This run uses the IHP SG13G2 PDK with a modified .lib file. The gates' delay, capacitance and power values were changed, so the results differ from those of the original IHP SG13G2. The other PDK files (.lef, .gds, wire RC) are unchanged.

[src/rtl/rho_pi_inv_serial.sv]
// Lane-serial inverse of the Keccak rho+pi step: buffers 25 post-rho-pi lanes,
// then streams the pre-rho-pi state back out in lane index order.
module rho_pi_inv_serial #(
    parameter bit BYPASS_RHO = 1'b0
) (
    input  logic        clk,
    input  logic        rst_n,
    input  logic        s_valid,
    output logic        s_ready,
    input  logic [63:0] s_data,
    output logic        m_valid,
    input  logic        m_ready,
    output logic [63:0] m_data,
    output logic        m_last,
    output logic        busy
);

    localparam logic [0:0] FILL  = 1'b0;
    localparam logic [0:0] DRAIN = 1'b1;

    logic [0:0]  state;
    logic [4:0]  wr_cnt;
    logic [4:0]  rd_cnt;
    logic [63:0] lanes [25];
    logic        in_hs;
    logic        out_hs;
    logic [4:0]  rd_src;
    logic [5:0]  rd_rot;

    // Buffer index holding the source of output lane m (inverse pi).
    function automatic logic [4:0] src_lane(input logic [4:0] m);
        logic [4:0] s;
        case (m)
            5'd0:  s = 5'd0;   5'd1:  s = 5'd10;  5'd2:  s = 5'd20;  5'd3:  s = 5'd5;
            5'd4:  s = 5'd15;  5'd5:  s = 5'd16;  5'd6:  s = 5'd1;   5'd7:  s = 5'd11;
            5'd8:  s = 5'd21;  5'd9:  s = 5'd6;   5'd10: s = 5'd7;   5'd11: s = 5'd17;
            5'd12: s = 5'd2;   5'd13: s = 5'd12;  5'd14: s = 5'd22;  5'd15: s = 5'd23;
            5'd16: s = 5'd8;   5'd17: s = 5'd18;  5'd18: s = 5'd3;   5'd19: s = 5'd13;
            5'd20: s = 5'd14;  5'd21: s = 5'd24;  5'd22: s = 5'd9;   5'd23: s = 5'd19;
            5'd24: s = 5'd4;
            default: s = 5'd0;
        endcase
        return s;
    endfunction

    // Right-rotation that undoes the rho offset of output lane m.
    function automatic logic [5:0] rot_amt(input logic [4:0] m);
        logic [5:0] k;
        case (m)
            5'd0:  k = 6'd0;   5'd1:  k = 6'd1;   5'd2:  k = 6'd62;  5'd3:  k = 6'd28;
            5'd4:  k = 6'd27;  5'd5:  k = 6'd36;  5'd6:  k = 6'd44;  5'd7:  k = 6'd6;
            5'd8:  k = 6'd55;  5'd9:  k = 6'd20;  5'd10: k = 6'd3;   5'd11: k = 6'd10;
            5'd12: k = 6'd43;  5'd13: k = 6'd25;  5'd14: k = 6'd39;  5'd15: k = 6'd41;
            5'd16: k = 6'd45;  5'd17: k = 6'd15;  5'd18: k = 6'd21;  5'd19: k = 6'd8;
            5'd20: k = 6'd18;  5'd21: k = 6'd2;   5'd22: k = 6'd61;  5'd23: k = 6'd56;
            5'd24: k = 6'd14;
            default: k = 6'd0;
        endcase
        return k;
    endfunction

    function automatic logic [63:0] rotr(input logic [63:0] x, input logic [5:0] k);
        logic [127:0] d;
        d = {x, x} >> k;
        return d[63:0];
    endfunction

    // Outputs are gated by rst_n so they read idle for the whole reset cycle.
    assign s_ready = rst_n && (state == FILL);
    assign m_valid = rst_n && (state == DRAIN);
    assign m_last  = m_valid && (rd_cnt == 5'd24);
    assign busy    = rst_n && ((state == DRAIN) || (wr_cnt != 5'd0));
    assign in_hs   = s_valid && s_ready;
    assign out_hs  = m_valid && m_ready;

    always_comb begin
        rd_src = src_lane(rd_cnt);
        rd_rot = BYPASS_RHO ? 6'd0 : rot_amt(rd_cnt);
        m_data = '0;
        if (m_valid) begin
            m_data = rotr(lanes[rd_src], rd_rot);
        end
    end

    always_ff @(posedge clk) begin
        if (in_hs) begin
            lanes[wr_cnt] <= s_data;
        end
    end

    always_ff @(posedge clk) begin
        if (!rst_n) begin
            state  <= FILL;
            wr_cnt <= '0;
            rd_cnt <= '0;
        end else if (state == FILL) begin
            if (in_hs) begin
                if (wr_cnt == 5'd24) begin
                    wr_cnt <= '0;
                    rd_cnt <= '0;
                    state  <= DRAIN;
                end else begin
                    wr_cnt <= wr_cnt + 5'd1;
                end
            end
        end else begin
            if (out_hs) begin
                if (rd_cnt == 5'd24) begin
                    rd_cnt <= '0;
                    state  <= FILL;
                end else begin
                    rd_cnt <= rd_cnt + 5'd1;
                end
            end
        end
    end

endmodule

[config.mk]
export PLATFORM = ihp-sg13g2
export DESIGN_NAME = rho_pi_inv_serial
export DESIGN_NICKNAME = d
export VERILOG_FILES = /design/src/rtl/rho_pi_inv_serial.sv
export SDC_FILE = /design/constraint.sdc
export NUM_CORES = 2
export LEC_CHECK = 0
export BUFFER_PORTS_ARGS = -buffer_cell sg13g2_buf_2
export CAP_MARGIN = 10
export CORE_MARGIN = 20
export CORE_UTILIZATION = 35
export CTS_BUF_LIST = sg13g2_buf_8
export CTS_CLUSTER_SIZE = 7
export DETAILED_ROUTE_END_ITERATION = 6
export LIB_FILES = /design/modified/sg13g2_stdcell_typ_1p20V_25C.lib
export PLACE_DENSITY = 0.6
export SETUP_SLACK_MARGIN = 0.15
export SLEW_MARGIN = 20
export SYNTH_ARGS = -nofsm -noshare
export SYNTH_HDL_FRONTEND = slang
export SYNTH_SLANG_ARGS = --single-unit
[constraint.sdc]
create_clock -name clk -period 1.75 [get_ports clk]
set_clock_uncertainty 0.1 [all_clocks]
set_input_delay 0.0875 -clock clk [delete_from_list [all_inputs] [get_ports clk]]
set_output_delay 0.0875 -clock clk [all_outputs]
set_load 0.1 [all_outputs]
[ihp-sg13g2_excerpts/config.mk]
# From ihp-sg13g2/config.mk (excerpt)
# The design's config.mk overrides what is set with ?=.
export DONT_USE_CELLS += \
sg13g2_lgcp_1 \
sg13g2_sighold \
sg13g2_slgcp_1 \
sg13g2_dfrbp_2
export IO_PLACER_V ?= Metal2
export IO_PLACER_H ?= Metal3
export MIN_ROUTING_LAYER    ?= Metal2
export MAX_ROUTING_LAYER    ?= Metal5
[ihp-sg13g2_excerpts/tech.lef]
# From ihp-sg13g2/lef/sg13g2_tech.lef (excerpt)
LAYER Metal2
  TYPE ROUTING ;
  DIRECTION VERTICAL ;
  PITCH 0.48 ;
  WIDTH 0.20 ;
END Metal2
LAYER Metal3
  TYPE ROUTING ;
  DIRECTION HORIZONTAL ;
  PITCH 0.42 ;
  WIDTH 0.20 ;
END Metal3
LAYER Metal4
  TYPE ROUTING ;
  DIRECTION VERTICAL ;
  PITCH 0.48 ;
  WIDTH 0.20 ;
END Metal4
LAYER Metal5
  TYPE ROUTING ;
  DIRECTION HORIZONTAL ;
  PITCH 0.42 ;
  WIDTH 0.20 ;
END Metal5
# From ihp-sg13g2/lef/sg13g2_stdcell.lef (excerpt)
SITE CoreSite
  CLASS CORE ;
  SIZE 0.48 BY 3.78 ;
END CoreSite
[ihp-sg13g2_excerpts/setRC.tcl]
# From ihp-sg13g2/setRC.tcl (excerpt)
# Resistance in kohm and capacitance in pF, per um of wire. Final timing uses extracted values instead.
set_layer_rc -layer Metal2 -resistance 2.53519E-03 -capacitance 1.69121E-04
set_layer_rc -layer Metal3 -resistance 1.54329E-03 -capacitance 1.82832E-04
set_layer_rc -layer Metal4 -resistance 6.31424E-04 -capacitance 1.66454E-04
set_layer_rc -layer Metal5 -resistance 6.84051E-04 -capacitance 8.57431E-05
set_wire_rc -signal -resistance 2.07259E-03 -capacitance 1.73072E-04
set_wire_rc -clock -resistance 2.48603E-03 -capacitance 1.44812E-04
[ihp-sg13g2_excerpts/modified/cells.lib]
/* Modified .lib (not the original IHP SG13G2 values) */
/* An excerpt, not the whole library; the values are the modified ones that the flow read. It holds,
   for a selection of cell families, the type with the most instances after synthesis. Some cells of
   the worst setup path after layout are included. Delay tables are given for some arcs of that
   path, cut to the rows and columns near its slews and loads. Where several tables fit an arc's
   edges, the slowest sets its delay; tables that set no delay on this path are left out. Further
   tables are examples, with their first few index points only. Everything else is left out. */
/* /design/modified/sg13g2_stdcell_typ_1p20V_25C.lib (modified) */
library (sg13g2_stdcell_typ_1p20V_25C) {
  delay_model : table_lookup;
  capacitive_load_unit (1,pf);
  leakage_power_unit : "1pW";
  time_unit : "1ns";
  voltage_unit : "1V";
  input_threshold_pct_fall : 50;
  input_threshold_pct_rise : 50;
  nom_voltage : 1.2;
  output_threshold_pct_fall : 50;
  output_threshold_pct_rise : 50;
  slew_lower_threshold_pct_fall : 20;
  slew_lower_threshold_pct_rise : 20;
  slew_upper_threshold_pct_fall : 80;
  slew_upper_threshold_pct_rise : 80;
  power_lut_template (POWER_7x7ds1) {
    variable_1 : input_transition_time;
    variable_2 : total_output_net_capacitance;
  }
  lu_table_template (TIMING_DELAY_7x7ds1) {
    variable_1 : input_net_transition;
    variable_2 : total_output_net_capacitance;
  }
  power_lut_template (passive_POWER_7x1ds1) {
    variable_1 : input_transition_time;
  }
  cell (sg13g2_a221oi_1) {
    area : 14.5152;
    pin (Y) {
      direction : "output";
      function : "!((A1*A2)+(B1*B2)+C1)";
      timing () {
        related_pin : "A2";
        timing_sense : negative_unate;
        timing_type : combinational;
        when : "(A1 * !B1 * !B2 * !C1)";
        cell_fall (TIMING_DELAY_7x7ds1) {
          index_1 ("0.0966, 0.174");
          index_2 ("0.0234, 0.039");
          values ( \
            "0.146422, 0.196414", \
            "0.171817, 0.223274" \
          );
        }
      }
    }
    pin (A1) {
      direction : "input";
      capacitance : 0.00320387;
    }
    pin (A2) {
      direction : "input";
      capacitance : 0.00324267;
    }
    pin (B1) {
      direction : "input";
      capacitance : 0.00315849;
    }
    pin (B2) {
      direction : "input";
      capacitance : 0.00326224;
    }
    pin (C1) {
      direction : "input";
      capacitance : 0.00308437;
    }
  }
  cell (sg13g2_a22oi_1) {
    area : 10.8486;
    cell_leakage_power : 165.249;
    pin (Y) {
      direction : "output";
      function : "!((A1*A2)+(B1*B2))";
    }
    pin (A1) {
      direction : "input";
      capacitance : 0.0033519;
    }
    pin (A2) {
      direction : "input";
      capacitance : 0.00334335;
    }
    pin (B1) {
      direction : "input";
      capacitance : 0.0032809;
    }
    pin (B2) {
      direction : "input";
      capacitance : 0.00325662;
    }
  }
  cell (sg13g2_and2_1) {
    area : 9.072;
    cell_leakage_power : 82.566;
    pin (X) {
      direction : "output";
      function : "(A*B)";
      timing () {
        related_pin : "A";
        timing_sense : positive_unate;
        timing_type : combinational;
        cell_rise (TIMING_DELAY_7x7ds1) {
          index_1 ("0.0186, 0.0966, 0.174");
          index_2 ("0.001, 0.0234");
          values ( \
            "0.0716013, 0.145889", \
            "0.106366, 0.181705", \
            "0.12918, 0.205411" \
          );
        }
      }
    }
    pin (A) {
      direction : "input";
      capacitance : 0.00213575;
    }
    pin (B) {
      direction : "input";
      capacitance : 0.00213034;
    }
  }
  cell (sg13g2_buf_1) {
    area : 7.2576;
    cell_leakage_power : 78.3251;
    pin (X) {
      direction : "output";
      function : "A";
      internal_power () {
        related_pin : "A";
        rise_power (POWER_7x7ds1) {
          index_1 ("0.0186, 0.0966");
          index_2 ("0.001, 0.0234, 0.039");
          values ( \
            "0.00560013, 0.00600193, 0.00599161", \
            "0.00533419, 0.00566353, 0.00573879" \
          );
        }
      }
    }
    pin (A) {
      direction : "input";
      capacitance : 0.00235393;
    }
  }
  cell (sg13g2_buf_16) {
    area : 45.36;
    pin (X) {
      direction : "output";
      function : "A";
      timing () {
        related_pin : "A";
        timing_sense : positive_unate;
        timing_type : combinational;
        cell_rise (TIMING_DELAY_7x7ds1) {
          index_1 ("0.0186, 0.0966, 0.174");
          index_2 ("0.001, 0.3744");
          values ( \
            "0.0380593, 0.0883606", \
            "0.0636548, 0.114768", \
            "0.0802577, 0.132741" \
          );
        }
      }
    }
    pin (A) {
      direction : "input";
      capacitance : 0.0177319;
    }
  }
  cell (sg13g2_buf_2) {
    area : 9.072;
    pin (X) {
      direction : "output";
      function : "A";
      timing () {
        related_pin : "A";
        timing_sense : positive_unate;
        timing_type : combinational;
        cell_fall (TIMING_DELAY_7x7ds1) {
          index_1 ("0.0186, 0.0966, 0.174");
          index_2 ("0.001, 0.0468");
          values ( \
            "0.0415124, 0.0833462", \
            "0.0661835, 0.108901", \
            "0.0824038, 0.126417" \
          );
        }
      }
    }
    pin (A) {
      direction : "input";
      capacitance : 0.00272403;
    }
  }
  cell (sg13g2_dfrbpq_1) {
    area : 48.9888;
    cell_leakage_power : 459.464;
    pin (Q) {
      direction : "output";
      function : "IQ";
    }
    pin (CLK) {
      direction : "input";
      capacitance : 0.0026312;
      internal_power () {
        rise_power (passive_POWER_7x1ds1) {
          index_1 ("0.0186, 0.0966");
          values ( \
            "0.0102735, 0.00991427" \
          );
        }
      }
    }
    pin (D) {
      direction : "input";
      capacitance : 0.00134864;
    }
    pin (RESET_B) {
      direction : "input";
      capacitance : 0.00483233;
    }
    ff (IQ,IQN) {
      clear : "RESET_B'";
      clocked_on : "CLK";
      next_state : "D";
    }
  }
  cell (sg13g2_dfrbpq_2) {
    area : 50.8032;
    pin (Q) {
      direction : "output";
      function : "IQ";
      timing () {
        related_pin : "CLK";
        timing_sense : non_unate;
        timing_type : rising_edge;
        cell_rise (TIMING_DELAY_7x7ds1) {
          index_1 ("0.0186, 0.0966");
          index_2 ("0.001, 0.0468, 0.078");
          values ( \
            "0.133983, 0.191396, 0.226243", \
            "0.164022, 0.221428, 0.256249" \
          );
        }
      }
    }
    pin (CLK) {
      direction : "input";
      capacitance : 0.00264011;
    }
    pin (D) {
      direction : "input";
      capacitance : 0.00135212;
    }
    pin (RESET_B) {
      direction : "input";
      capacitance : 0.00487418;
    }
    ff (IQ,IQN) {
      clear : "RESET_B'";
      clocked_on : "CLK";
      next_state : "D";
    }
  }
  cell (sg13g2_inv_1) {
    area : 5.4432;
    cell_leakage_power : 71.8236;
    pin (Y) {
      direction : "output";
      function : "!(A)";
      timing () {
        related_pin : "A";
        timing_sense : negative_unate;
        timing_type : combinational;
        cell_rise (TIMING_DELAY_7x7ds1) {
          index_1 ("0.0186, 0.0966");
          index_2 ("0.001, 0.0234, 0.039");
          values ( \
            "0.0257059, 0.106121, 0.160171", \
            "0.0497917, 0.159224, 0.215427" \
          );
        }
      }
    }
    pin (A) {
      direction : "input";
      capacitance : 0.00229396;
    }
  }
  cell (sg13g2_mux2_1) {
    area : 18.144;
    cell_leakage_power : 258.656;
    pin (X) {
      direction : "output";
      function : "(!S*A0)+(S*A1)";
      timing () {
        related_pin : "A0";
        timing_sense : positive_unate;
        timing_type : combinational;
        cell_fall (TIMING_DELAY_7x7ds1) {
          index_1 ("0.0186, 0.0966");
          index_2 ("0.001, 0.0234");
          values ( \
            "0.114679, 0.202507", \
            "0.151964, 0.241079" \
          );
        }
      }
      internal_power () {
        related_pin : "S";
        rise_power (POWER_7x7ds1) {
          index_1 ("0.0186, 0.0966");
          index_2 ("0.001, 0.0234");
          values ( \
            "0.0127982, 0.0133349", \
            "0.0126695, 0.0131789" \
          );
        }
      }
    }
    pin (A0) {
      direction : "input";
      capacitance : 0.00280836;
    }
    pin (A1) {
      direction : "input";
      capacitance : 0.00291346;
    }
    pin (S) {
      direction : "input";
      capacitance : 0.00510081;
    }
  }
  cell (sg13g2_nand2_1) {
    area : 7.2576;
    cell_leakage_power : 61.7467;
    pin (Y) {
      direction : "output";
      function : "!(A*B)";
    }
    pin (A) {
      direction : "input";
      capacitance : 0.00271277;
    }
    pin (B) {
      direction : "input";
      capacitance : 0.00279943;
    }
  }
  cell (sg13g2_nand2_2) {
    area : 10.8864;
    pin (Y) {
      direction : "output";
      function : "!(A*B)";
      timing () {
        related_pin : "A";
        timing_sense : negative_unate;
        timing_type : combinational;
        cell_fall (TIMING_DELAY_7x7ds1) {
          index_1 ("0.0186, 0.0966, 0.174");
          index_2 ("0.001, 0.0468");
          values ( \
            "0.0319228, 0.14776", \
            "0.0559638, 0.195368", \
            "0.0695283, 0.236719" \
          );
        }
      }
    }
    pin (A) {
      direction : "input";
      capacitance : 0.00525612;
    }
    pin (B) {
      direction : "input";
      capacitance : 0.00537034;
    }
  }
  cell (sg13g2_nor2_1) {
    area : 7.2576;
    cell_leakage_power : 99.5082;
    pin (Y) {
      direction : "output";
      function : "!(A+B)";
      timing () {
        related_pin : "A";
        timing_sense : negative_unate;
        timing_type : combinational;
        cell_rise (TIMING_DELAY_7x7ds1) {
          index_1 ("0.0186, 0.0966, 0.174");
          index_2 ("0.001, 0.0234");
          values ( \
            "0.0335583, 0.138334", \
            "0.0524885, 0.163232", \
            "0.0627744, 0.184957" \
          );
        }
      }
    }
    pin (A) {
      direction : "input";
      capacitance : 0.00240214;
    }
    pin (B) {
      direction : "input";
      capacitance : 0.00230606;
    }
  }
  cell (sg13g2_o21ai_1) {
    area : 9.072;
    cell_leakage_power : 92.4472;
    pin (Y) {
      direction : "output";
      function : "!((A1+A2)*B1)";
      timing () {
        related_pin : "A2";
        timing_sense : negative_unate;
        timing_type : combinational;
        cell_rise (TIMING_DELAY_7x7ds1) {
          index_1 ("0.0186, 0.0966");
          index_2 ("0.001, 0.0234, 0.039");
          values ( \
            "0.0514657, 0.1904, 0.284888", \
            "0.0773497, 0.221753, 0.31655" \
          );
        }
      }
    }
    pin (A1) {
      direction : "input";
      capacitance : 0.0023938;
    }
    pin (A2) {
      direction : "input";
      capacitance : 0.00237183;
    }
    pin (B1) {
      direction : "input";
      capacitance : 0.00227884;
    }
  }
  cell (sg13g2_or2_1) {
    area : 9.072;
    cell_leakage_power : 79.2775;
    pin (X) {
      direction : "output";
      function : "(A+B)";
      timing () {
        related_pin : "A";
        timing_sense : positive_unate;
        timing_type : combinational;
        cell_rise (TIMING_DELAY_7x7ds1) {
          index_1 ("0.0186, 0.0966");
          index_2 ("0.001, 0.0234");
          values ( \
            "0.0479117, 0.10399", \
            "0.0795008, 0.136024" \
          );
        }
      }
    }
    pin (A) {
      direction : "input";
      capacitance : 0.00187625;
    }
    pin (B) {
      direction : "input";
      capacitance : 0.00174581;
    }
  }
  cell (sg13g2_tiehi) {
    area : 7.2576;
    cell_leakage_power : 46.4529;
    pin (L_HI) {
      direction : "output";
      function : "1";
    }
  }
  cell (sg13g2_xnor2_1) {
    area : 14.5152;
    cell_leakage_power : 116.86;
    pin (Y) {
      direction : "output";
      function : "!(A^B)";
      timing () {
        related_pin : "A";
        timing_sense : non_unate;
        timing_type : combinational;
        cell_rise (TIMING_DELAY_7x7ds1) {
          index_1 ("0.0186, 0.0966, 0.174");
          index_2 ("0.001, 0.0234, 0.039");
          values ( \
            "0.0669072, 0.22929, 0.339907", \
            "0.100783, 0.268857, 0.379921", \
            "0.121828, 0.303031, 0.415055" \
          );
        }
      }
    }
    pin (A) {
      direction : "input";
      capacitance : 0.00528448;
    }
    pin (B) {
      direction : "input";
      capacitance : 0.00478301;
    }
  }
}
# results with the modified .lib
== After elaboration in Yosys (flattened, before gate mapping) ==
Memory sizes are Yosys's and may differ from the RTL's. A register that Yosys moved wholly into a read port is not among the register bits.
Cells that the tools add are included.
Operators by class
  $add $sub $neg: 2
  equal/unequal tests: 3
  shift operators: 1
  multiplexer cells: 18
  bitwise operators: 1
  reductions and logical operators: 12
Operators with widths (count)
  128-bit by 6-bit right shift with 64-bit output: 1
  64-bit two-way mux: 1
  5-bit two-way mux: 10
  5-bit by 1-bit adder with 5-bit output (second input constant): 2
  5-bit == test (second input constant): 2
  1-bit two-way mux: 7
  1-bit logical AND: 6
  5-bit nonzero test: 1
  2-bit nonzero test: 2
  3-bit AND reduction: 1
  2-bit by 1-bit != test with 1-bit output (second input constant): 1
  2-bit AND reduction: 1
  1-bit logical OR: 1
  1-bit NOT: 1
Word-level totals
  flip-flop bits (word level): 11
  memory bits (writable): 1600
  memory bits (read-only): 352
  output and inout port bits: 68
  memories: 3
Memories
  lanes: words 25, width 64, read ports 1, clocked after Yosys merged registers in 0, write ports 1, RTL line 24  | logic [63:0] lanes [25];
  (name not given): words 32, width 6, read ports 1, clocked after Yosys merged registers in 1, write ports 0, RTL line 49  | case (m)
  (name not given): words 32, width 5, read ports 1, clocked after Yosys merged registers in 1, write ports 0, RTL line 33  | case (m)

== Depth between registers and ports, before layout ==
  word-level depth: 7
  mapped depth: 19
  gate-level depth less buffers: 12

== Least setup slack after synthesis ==
Ideal clock, no wire load.
  kind: register to output
  from: reg, netlist name rd_src[0]
  to: out m_data[26]
  data arrival time: 2.558 ns
  data required time: 1.562 ns
  slack: -0.995 ns
  cell stages (with the launch flop): 15
  path buffers: 5
  path through: dfrbpq_1 -> buf_8 -> buf_8 -> buf_8 -> buf_4 -> mux4_1 -> a21oi_1 -> a221oi_1 -> buf_1 -> mux2_1 -> mux2_1 -> mux2_1 -> mux2_1 -> nand2_1 -> nand4_1
On the way
  word-level cells in the longest chain between the ends: 3
Ends and longest elaborated chain
  memory 25 x 64 bit
  128-bit by 6-bit right shift with 64-bit output: RTL line 64  | d = {x, x} >> k;
  64-bit two-way mux: RTL line 80  | if (m_valid) begin
  end: declaration: RTL line 13  | output logic [63:0] m_data,
No other way between the ends.

== Worst setup path after layout ==
  from: reg, netlist name rd_src[0]
  to: out m_data[12]
On the way
  word-level cells in the longest chain between the ends: 3
Ends and longest elaborated chain (RTL line)
  memory 25 x 64 bit
  128-bit by 6-bit right shift with 64-bit output: 64
  64-bit two-way mux: 80
No other way between the ends.

== Use of the excerpt's cells after synthesis ==
Instances and area
  mux2_1: count 1924, area 34909.1 um2
  dfrbpq_1: count 1622, area 79459.8 um2
  buf_1: count 581, area 4216.7 um2
  nor2_1: count 211, area 1531.4 um2
  nand2_1: count 183, area 1328.1 um2
  a22oi_1: count 138, area 1497.1 um2
  o21ai_1: count 136, area 1233.8 um2
  buf_2: count 71, area 644.1 um2
  a221oi_1: count 58, area 841.9 um2
  or2_1: count 49, area 444.5 um2
  and2_1: count 41, area 372.0 um2
  inv_1: count 36, area 196.0 um2
  buf_16: count 10, area 453.6 um2
  xnor2_1: count 5, area 72.6 um2
  tiehi: count 1, area 7.3 um2
  types not in the excerpt (22): count 1102, area 21660.3 um2
  total: count 6168, area 148868.1 um2

== Worst setup path after layout, arc by arc ==
With extracted wires. A load is pins plus wire; the timer also models wire resistance, so a delay can differ from the table's value at that load.
Launch
  kind: register to output
  clock arrival at the launching flip-flop: 0.3414 ns
Arcs
  dfrbpq_2: timing arc CLK->Q, edges rise->rise, wire delay to the input 0.0000 ns, input slew 0.0204 ns, output load 0.0131 pF, arc delay 0.1498 ns, arrival at the output 0.4912 ns
  buf_8: timing arc A->X, edges rise->rise, wire delay to the input 0.0001 ns, input slew 0.0321 ns, output load 0.0944 pF, arc delay 0.0632 ns, arrival at the output 0.5545 ns
  buf_2: timing arc A->X, edges rise->rise, wire delay to the input 0.0000 ns, input slew 0.0405 ns, output load 0.0100 pF, arc delay 0.0547 ns, arrival at the output 0.6092 ns
  buf_8: timing arc A->X, edges rise->rise, wire delay to the input 0.0001 ns, input slew 0.0218 ns, output load 0.0530 pF, arc delay 0.0517 ns, arrival at the output 0.6609 ns
  buf_16: timing arc A->X, edges rise->rise, wire delay to the input 0.0032 ns, input slew 0.0266 ns, output load 0.0708 pF, arc delay 0.0494 ns, arrival at the output 0.7136 ns
  buf_8: timing arc A->X, edges rise->rise, wire delay to the input 0.0018 ns, input slew 0.0210 ns, output load 0.0410 pF, arc delay 0.0490 ns, arrival at the output 0.7644 ns
  mux4_1: timing arc S0->X, edges rise->fall, wire delay to the input 0.0010 ns, input slew 0.0222 ns, output load 0.0044 pF, arc delay 0.2465 ns, arrival at the output 1.0119 ns
  mux2_1: timing arc A1->X, edges fall->fall, wire delay to the input 0.0000 ns, input slew 0.0493 ns, output load 0.0055 pF, arc delay 0.1470 ns, arrival at the output 1.1590 ns
  o21ai_1: timing arc A2->Y, edges fall->rise, wire delay to the input 0.0001 ns, input slew 0.0491 ns, output load 0.0113 pF, arc delay 0.1262 ns, arrival at the output 1.2852 ns
  a221oi_1: timing arc A2->Y, edges rise->fall, wire delay to the input 0.0002 ns, input slew 0.1260 ns, output load 0.0242 pF, arc delay 0.1582 ns, arrival at the output 1.4436 ns
  buf_8: timing arc A->X, edges fall->fall, wire delay to the input 0.0008 ns, input slew 0.1402 ns, output load 0.0555 pF, arc delay 0.0896 ns, arrival at the output 1.5340 ns
  mux2_1: timing arc A1->X, edges fall->fall, wire delay to the input 0.0044 ns, input slew 0.0279 ns, output load 0.0185 pF, arc delay 0.1876 ns, arrival at the output 1.7260 ns
  mux2_1: timing arc A1->X, edges fall->fall, wire delay to the input 0.0004 ns, input slew 0.0956 ns, output load 0.0043 pF, arc delay 0.1646 ns, arrival at the output 1.8910 ns
  mux2_2: timing arc A1->X, edges fall->fall, wire delay to the input 0.0000 ns, input slew 0.0468 ns, output load 0.0261 pF, arc delay 0.2092 ns, arrival at the output 2.1002 ns
  mux2_1: timing arc A0->X, edges fall->fall, wire delay to the input 0.0008 ns, input slew 0.0851 ns, output load 0.0101 pF, arc delay 0.1824 ns, arrival at the output 2.2835 ns
  buf_2: timing arc A->X, edges fall->fall, wire delay to the input 0.0002 ns, input slew 0.0646 ns, output load 0.0290 pF, arc delay 0.0816 ns, arrival at the output 2.3652 ns
  buf_1: timing arc A->X, edges fall->fall, wire delay to the input 0.0004 ns, input slew 0.0388 ns, output load 0.0050 pF, arc delay 0.0484 ns, arrival at the output 2.4140 ns
  a221oi_1: timing arc A1->Y, edges fall->rise, wire delay to the input 0.0000 ns, input slew 0.0175 ns, output load 0.0068 pF, arc delay 0.1207 ns, arrival at the output 2.5348 ns
  nand2_2: timing arc A->Y, edges rise->fall, wire delay to the input 0.0001 ns, input slew 0.1151 ns, output load 0.0141 pF, arc delay 0.1009 ns, arrival at the output 2.6357 ns
  buf_8: timing arc A->X, edges fall->fall, wire delay to the input 0.0002 ns, input slew 0.0767 ns, output load 0.1083 pF, arc delay 0.0855 ns, arrival at the output 2.7214 ns
At the end point
  data arrival time: 2.7246 ns
  data required time: 1.5625 ns
  slack: -1.1621 ns

# results with the modified .lib
==> flow_summary.rst <==
.. list-table::
   :header-rows: 1

   * - Metric
     - Value
   * - GRT Util Overall
     - between 10% and 20%
   * - Data arrival at the endpoint of the critical path
     - roughly 2.7 ns
   * - Number of instances in the synthesized netlist
     - 6,168
   * - Transition time of the tightest slew-check pin
     - around 0.36 ns
   * - Static power due to leakage
     - 12,600 nW
   * - Total Nets Final
     - between 10,000 and 15,000
   * - Maximum buffer depth of the clock tree
     - 4
   * - Syn Std Cell Area
     - approximately 0.15 mm^2
   * - Max-cap violation count
     - 0
   * - Clock-pin slew reported for the worst setup and hold paths after clock tree synthesis
     - 0.02 ns
   * - Clock latency of the later-clocked register in the worst-skew pair
     - between 0.3 and 0.4 ns
   * - Register area share after synthesis
     - a little over half
   * - Final global-route overflow total
     - 0
   * - Routability Congestion
     - between 0.5 and 0.6
   * - Number of clock sinks
     - between 1,500 and 2,000
   * - Tightest slew margin relative to the limit
     - between 80 and 90%
   * - Final core area utilization
     - between 40% and 50%
   * - Detailed Route WL
     - around 400,000 um
   * - Vias after detailed routing
     - around 62,000
   * - Core region area
     - between 0.4 and 0.5 mm^2
   * - Vias in the first global route
     - around 66,000
   * - Fmax achieved
     - about 0.34 GHz
   * - Failing checks
     - fanout limit, setup timing
   * - Critical Path Sink Type
     - output port
   * - Starting Density
     - 35.3%
   * - Number of endpoints failing setup at the final stage
     - 64
   * - Area leader, netlist
     - sg13g2_dfrbpq_1
   * - Max VDD drop
     - 14,700 uV
   * - Min Tclk post-route
     - 2.91 ns
   * - Relative area change from synthesis to final layout
     - 29.6%
   * - Pwr Total
     - between 80 and 90 mW
   * - Cells taking the most area after synthesis
     - sg13g2_dfrbpq_1 (53%), sg13g2_mux2_1 (23%), sg13g2_mux4_1 (8.6%), sg13g2_buf_1 (2.8%), sg13g2_buf_8 (1.1%)
   * - Via-per-instance ratio
     - 5.85
   * - FF+latch count, synth
     - approximately 1,600
   * - Unrepaired setup endpoints after global routing
     - yes
   * - Syn avg cell area
     - approximately 24 um^2
   * - Pins over their fanout limit
     - 1
   * - DRC violation count after routing
     - 0
   * - Library cell used as clock root buffer
     - sg13g2_buf_8
   * - Max-slew violation count
     - 0
   * - Fill cells
     - approximately 24,000
   * - Die area
     - between 0.4 and 0.5 mm^2
   * - Number of core rows
     - between 150 and 200
   * - Largest net degree at the start of global routing
     - 17
   * - WP data required
     - ~1.6 ns
   * - Count of final hold-check violations
     - 0
   * - Die width
     - a little under 700 um
   * - Wire length of the first global-routing pass
     - 554,000 um
   * - HPWL after detailed placement
     - around 300,000 um
   * - FF+latch area
     - between 0.07 and 0.08 mm^2
   * - Number of well taps
     - 0
   * - Violation count after the first detailed-routing iteration
     - roughly 3,300
   * - Clock tree from TritonCTS
     - built
   * - CTS H-Tree Depth
     - 6
   * - Worst Path Class, Setup
     - register to output port
   * - HP Class
     - input pin to register
   * - Router iterations before antenna repair
     - 5
   * - Number of buffers inserted during clock tree synthesis
     - 314
   * - Worst hold margin
     - around 0.11 ns
   * - Fraction of layout instances using a drive strength above 1
     - 13.4%
   * - Quantity of I/O buffers inserted on ports
     - between 100 and 150
   * - Final cell count without fillers
     - roughly 11,000
   * - Maximum fanout along the worst path
     - 5
   * - Power per standard cell area
     - roughly 440 mW/mm^2
   * - Final period utilization
     - 166%
   * - Element type at the critical path start
     - register
   * - Count of different cell masters after synthesis
     - 37
   * - Total I/O pin count
     - 136
   * - Total number of yosys warnings
     - 1
   * - Count of antenna-violating nets left after detailed routing
     - 0
   * - Wire length per cell
     - roughly 37 um
   * - DP Cell Count
     - between 10,000 and 15,000
   * - Final Worst Setup Slack
     - -1.16 ns
   * - Result of the run
     - finished with violations
   * - Chip Height
     - around 690 um
   * - Area used by multi-input combinational logic
     - approximately 0.062 mm^2
   * - Portion of synthesized cell area occupied by the leading cell type
     - around 53%
   * - Initial antenna violation count
     - 14
-- registers in the layout (all words and copies together), names as in the netlist --
name,cells
wr_cnt,5
rd_src,5
rd_cnt,5
state,1
lanes,1600
rd_rot,6
-- layout by cell type (no fill, tap or decap), types with 127 or more instances in the layout --
cell,synthesis,layout
sg13g2_tiehi,1,1622
sg13g2_o21ai_1,136,136
sg13g2_mux2_1,1924,1910
sg13g2_nand2_1,183,146
sg13g2_buf_8,70,616
sg13g2_nand2b_1,130,127
sg13g2_buf_2,71,470
sg13g2_nor2_1,211,194
sg13g2_buf_1,581,2207
sg13g2_a22oi_1,138,138
sg13g2_buf_4,51,183
sg13g2_mux4_1,335,335
sg13g2_dfrbpq_1,1622,1620
-- cell type report --
type                       instances  area share, %
sequential                      1622           41.2
multi-input combinational       3724           32.1
timing repair buffer            3243           16.3
tie                             1622           6.10
clock buffer                     337           4.12
inverter                          38          0.135
clock inverter                     2         0.0150
antenna                            1        0.00282
-- metrics by stage --
step | setup TNS, ns | area [um^2] | worst slack (ns)
after floorplan | -34.53 | 161000 | -0.932
after global placement | -55.35 | 181000 | -0.986
after detailed placement | -55.64 | 181000 | -0.940
after CTS | -77.20 | 192000 | -1.26
after global routing | -86.90 | 193000 | -1.42
final | -69.63 | 193000 | -1.16
-- cell usage after synthesis --
library cell	n
sg13g2_dfrbpq_1	1622
sg13g2_a221oi_1	58
sg13g2_and3_1	24
sg13g2_inv_2	2
sg13g2_a22oi_1	138
sg13g2_nor2_2	3
sg13g2_nand4_1	22
sg13g2_a21o_1	20
sg13g2_buf_1	581
sg13g2_a21oi_1	117
sg13g2_mux2_1	1924
sg13g2_and2_1	41
sg13g2_a21oi_2	1
sg13g2_nand2_1	183
sg13g2_xor2_1	1
sg13g2_or4_1	23
sg13g2_or3_1	12
sg13g2_mux2_2	1
sg13g2_nor2_1	211
sg13g2_buf_2	71
sg13g2_xnor2_1	5
sg13g2_buf_4	51
sg13g2_nand3b_1	14
sg13g2_o21ai_1	136
sg13g2_and4_1	11
sg13g2_buf_8	70
sg13g2_nand2b_1	130
sg13g2_tiehi	1
sg13g2_nor4_1	22
sg13g2_inv_1	36
sg13g2_nor4_2	8
sg13g2_nor3_1	69
sg13g2_nor2b_1	58
sg13g2_buf_16	10
sg13g2_nand3_1	108
sg13g2_mux4_1	335
sg13g2_or2_1	49
-- worst paths after layout --
kind / start / to / slack, ns / cells past startpoint
setup / recovery: rd_src[0] / m_data[12] / -1.16 / 19
hold / removal: s_data[16] / lanes[15][16] / 0.11 / 3
setup reg to reg: wr_cnt[3] / rd_src[4] / 0.14 / 14
hold reg to reg: lanes[24][20] / lanes[24][20] / 0.16 / 2
-- routing by layer --
| layer | wire length (um) | vias to the layer above | track usage, % |
|---|---|---|---|
| Metal1 | - | 31239 | - |
| Metal2 | 194000 | 29065 | 23.3 |
| Metal3 | 182000 | 1535 | 17.5 |
| Metal4 | 14300 | 68 | 0.448 |
| Metal5 | 698 | - | 0.0209 |
-- report_power, final --
group | internal (mW) | total, mW | switching (mW)
clock network | 14.0 | 24.4 | 10.4
logic | 5.78 | 10.0 | 4.24
registers | 49.3 | 49.9 | 0.652
total | 69.0 | 84.3 | 15.3
-- worst max-delay path, stage by stage, from the launching register on --
cell	delay, ns
sg13g2_dfrbpq_2	0.15
sg13g2_buf_8	0.06
sg13g2_buf_2	0.05
sg13g2_buf_8	0.05
sg13g2_buf_16	0.05
sg13g2_buf_8	0.05
sg13g2_mux4_1	0.25
sg13g2_mux2_1	0.15
sg13g2_o21ai_1	0.13
sg13g2_a221oi_1	0.16
sg13g2_buf_8	0.09
sg13g2_mux2_1	0.19
sg13g2_mux2_1	0.16
sg13g2_mux2_2	0.21
sg13g2_mux2_1	0.18
sg13g2_buf_2	0.08
sg13g2_buf_1	0.05
sg13g2_a221oi_1	0.12
sg13g2_nand2_2	0.10
sg13g2_buf_8	0.09
-- logic make-up after synthesis --
group	synth area share, %
muxes	32.0
DFF	53.4
and+or+nand+nor	5.91
buffers and inverters	5.32
AOI/OAI and AO/OA	3.29
xor gates and xnor gates	0.0585
other	0.00488
-- timing repair --
item | in CTS | in global routing
endpoints found under the hold margin | 1231 | 31
setup buffers | 66 | 40
gates resized for setup | 151 | 139
setup endpoints to repair | 764 | 883
pin swaps | 83 | 63
hold buffers | 80 | 13
No activity file was read; power rests on OpenSTA's default activity.
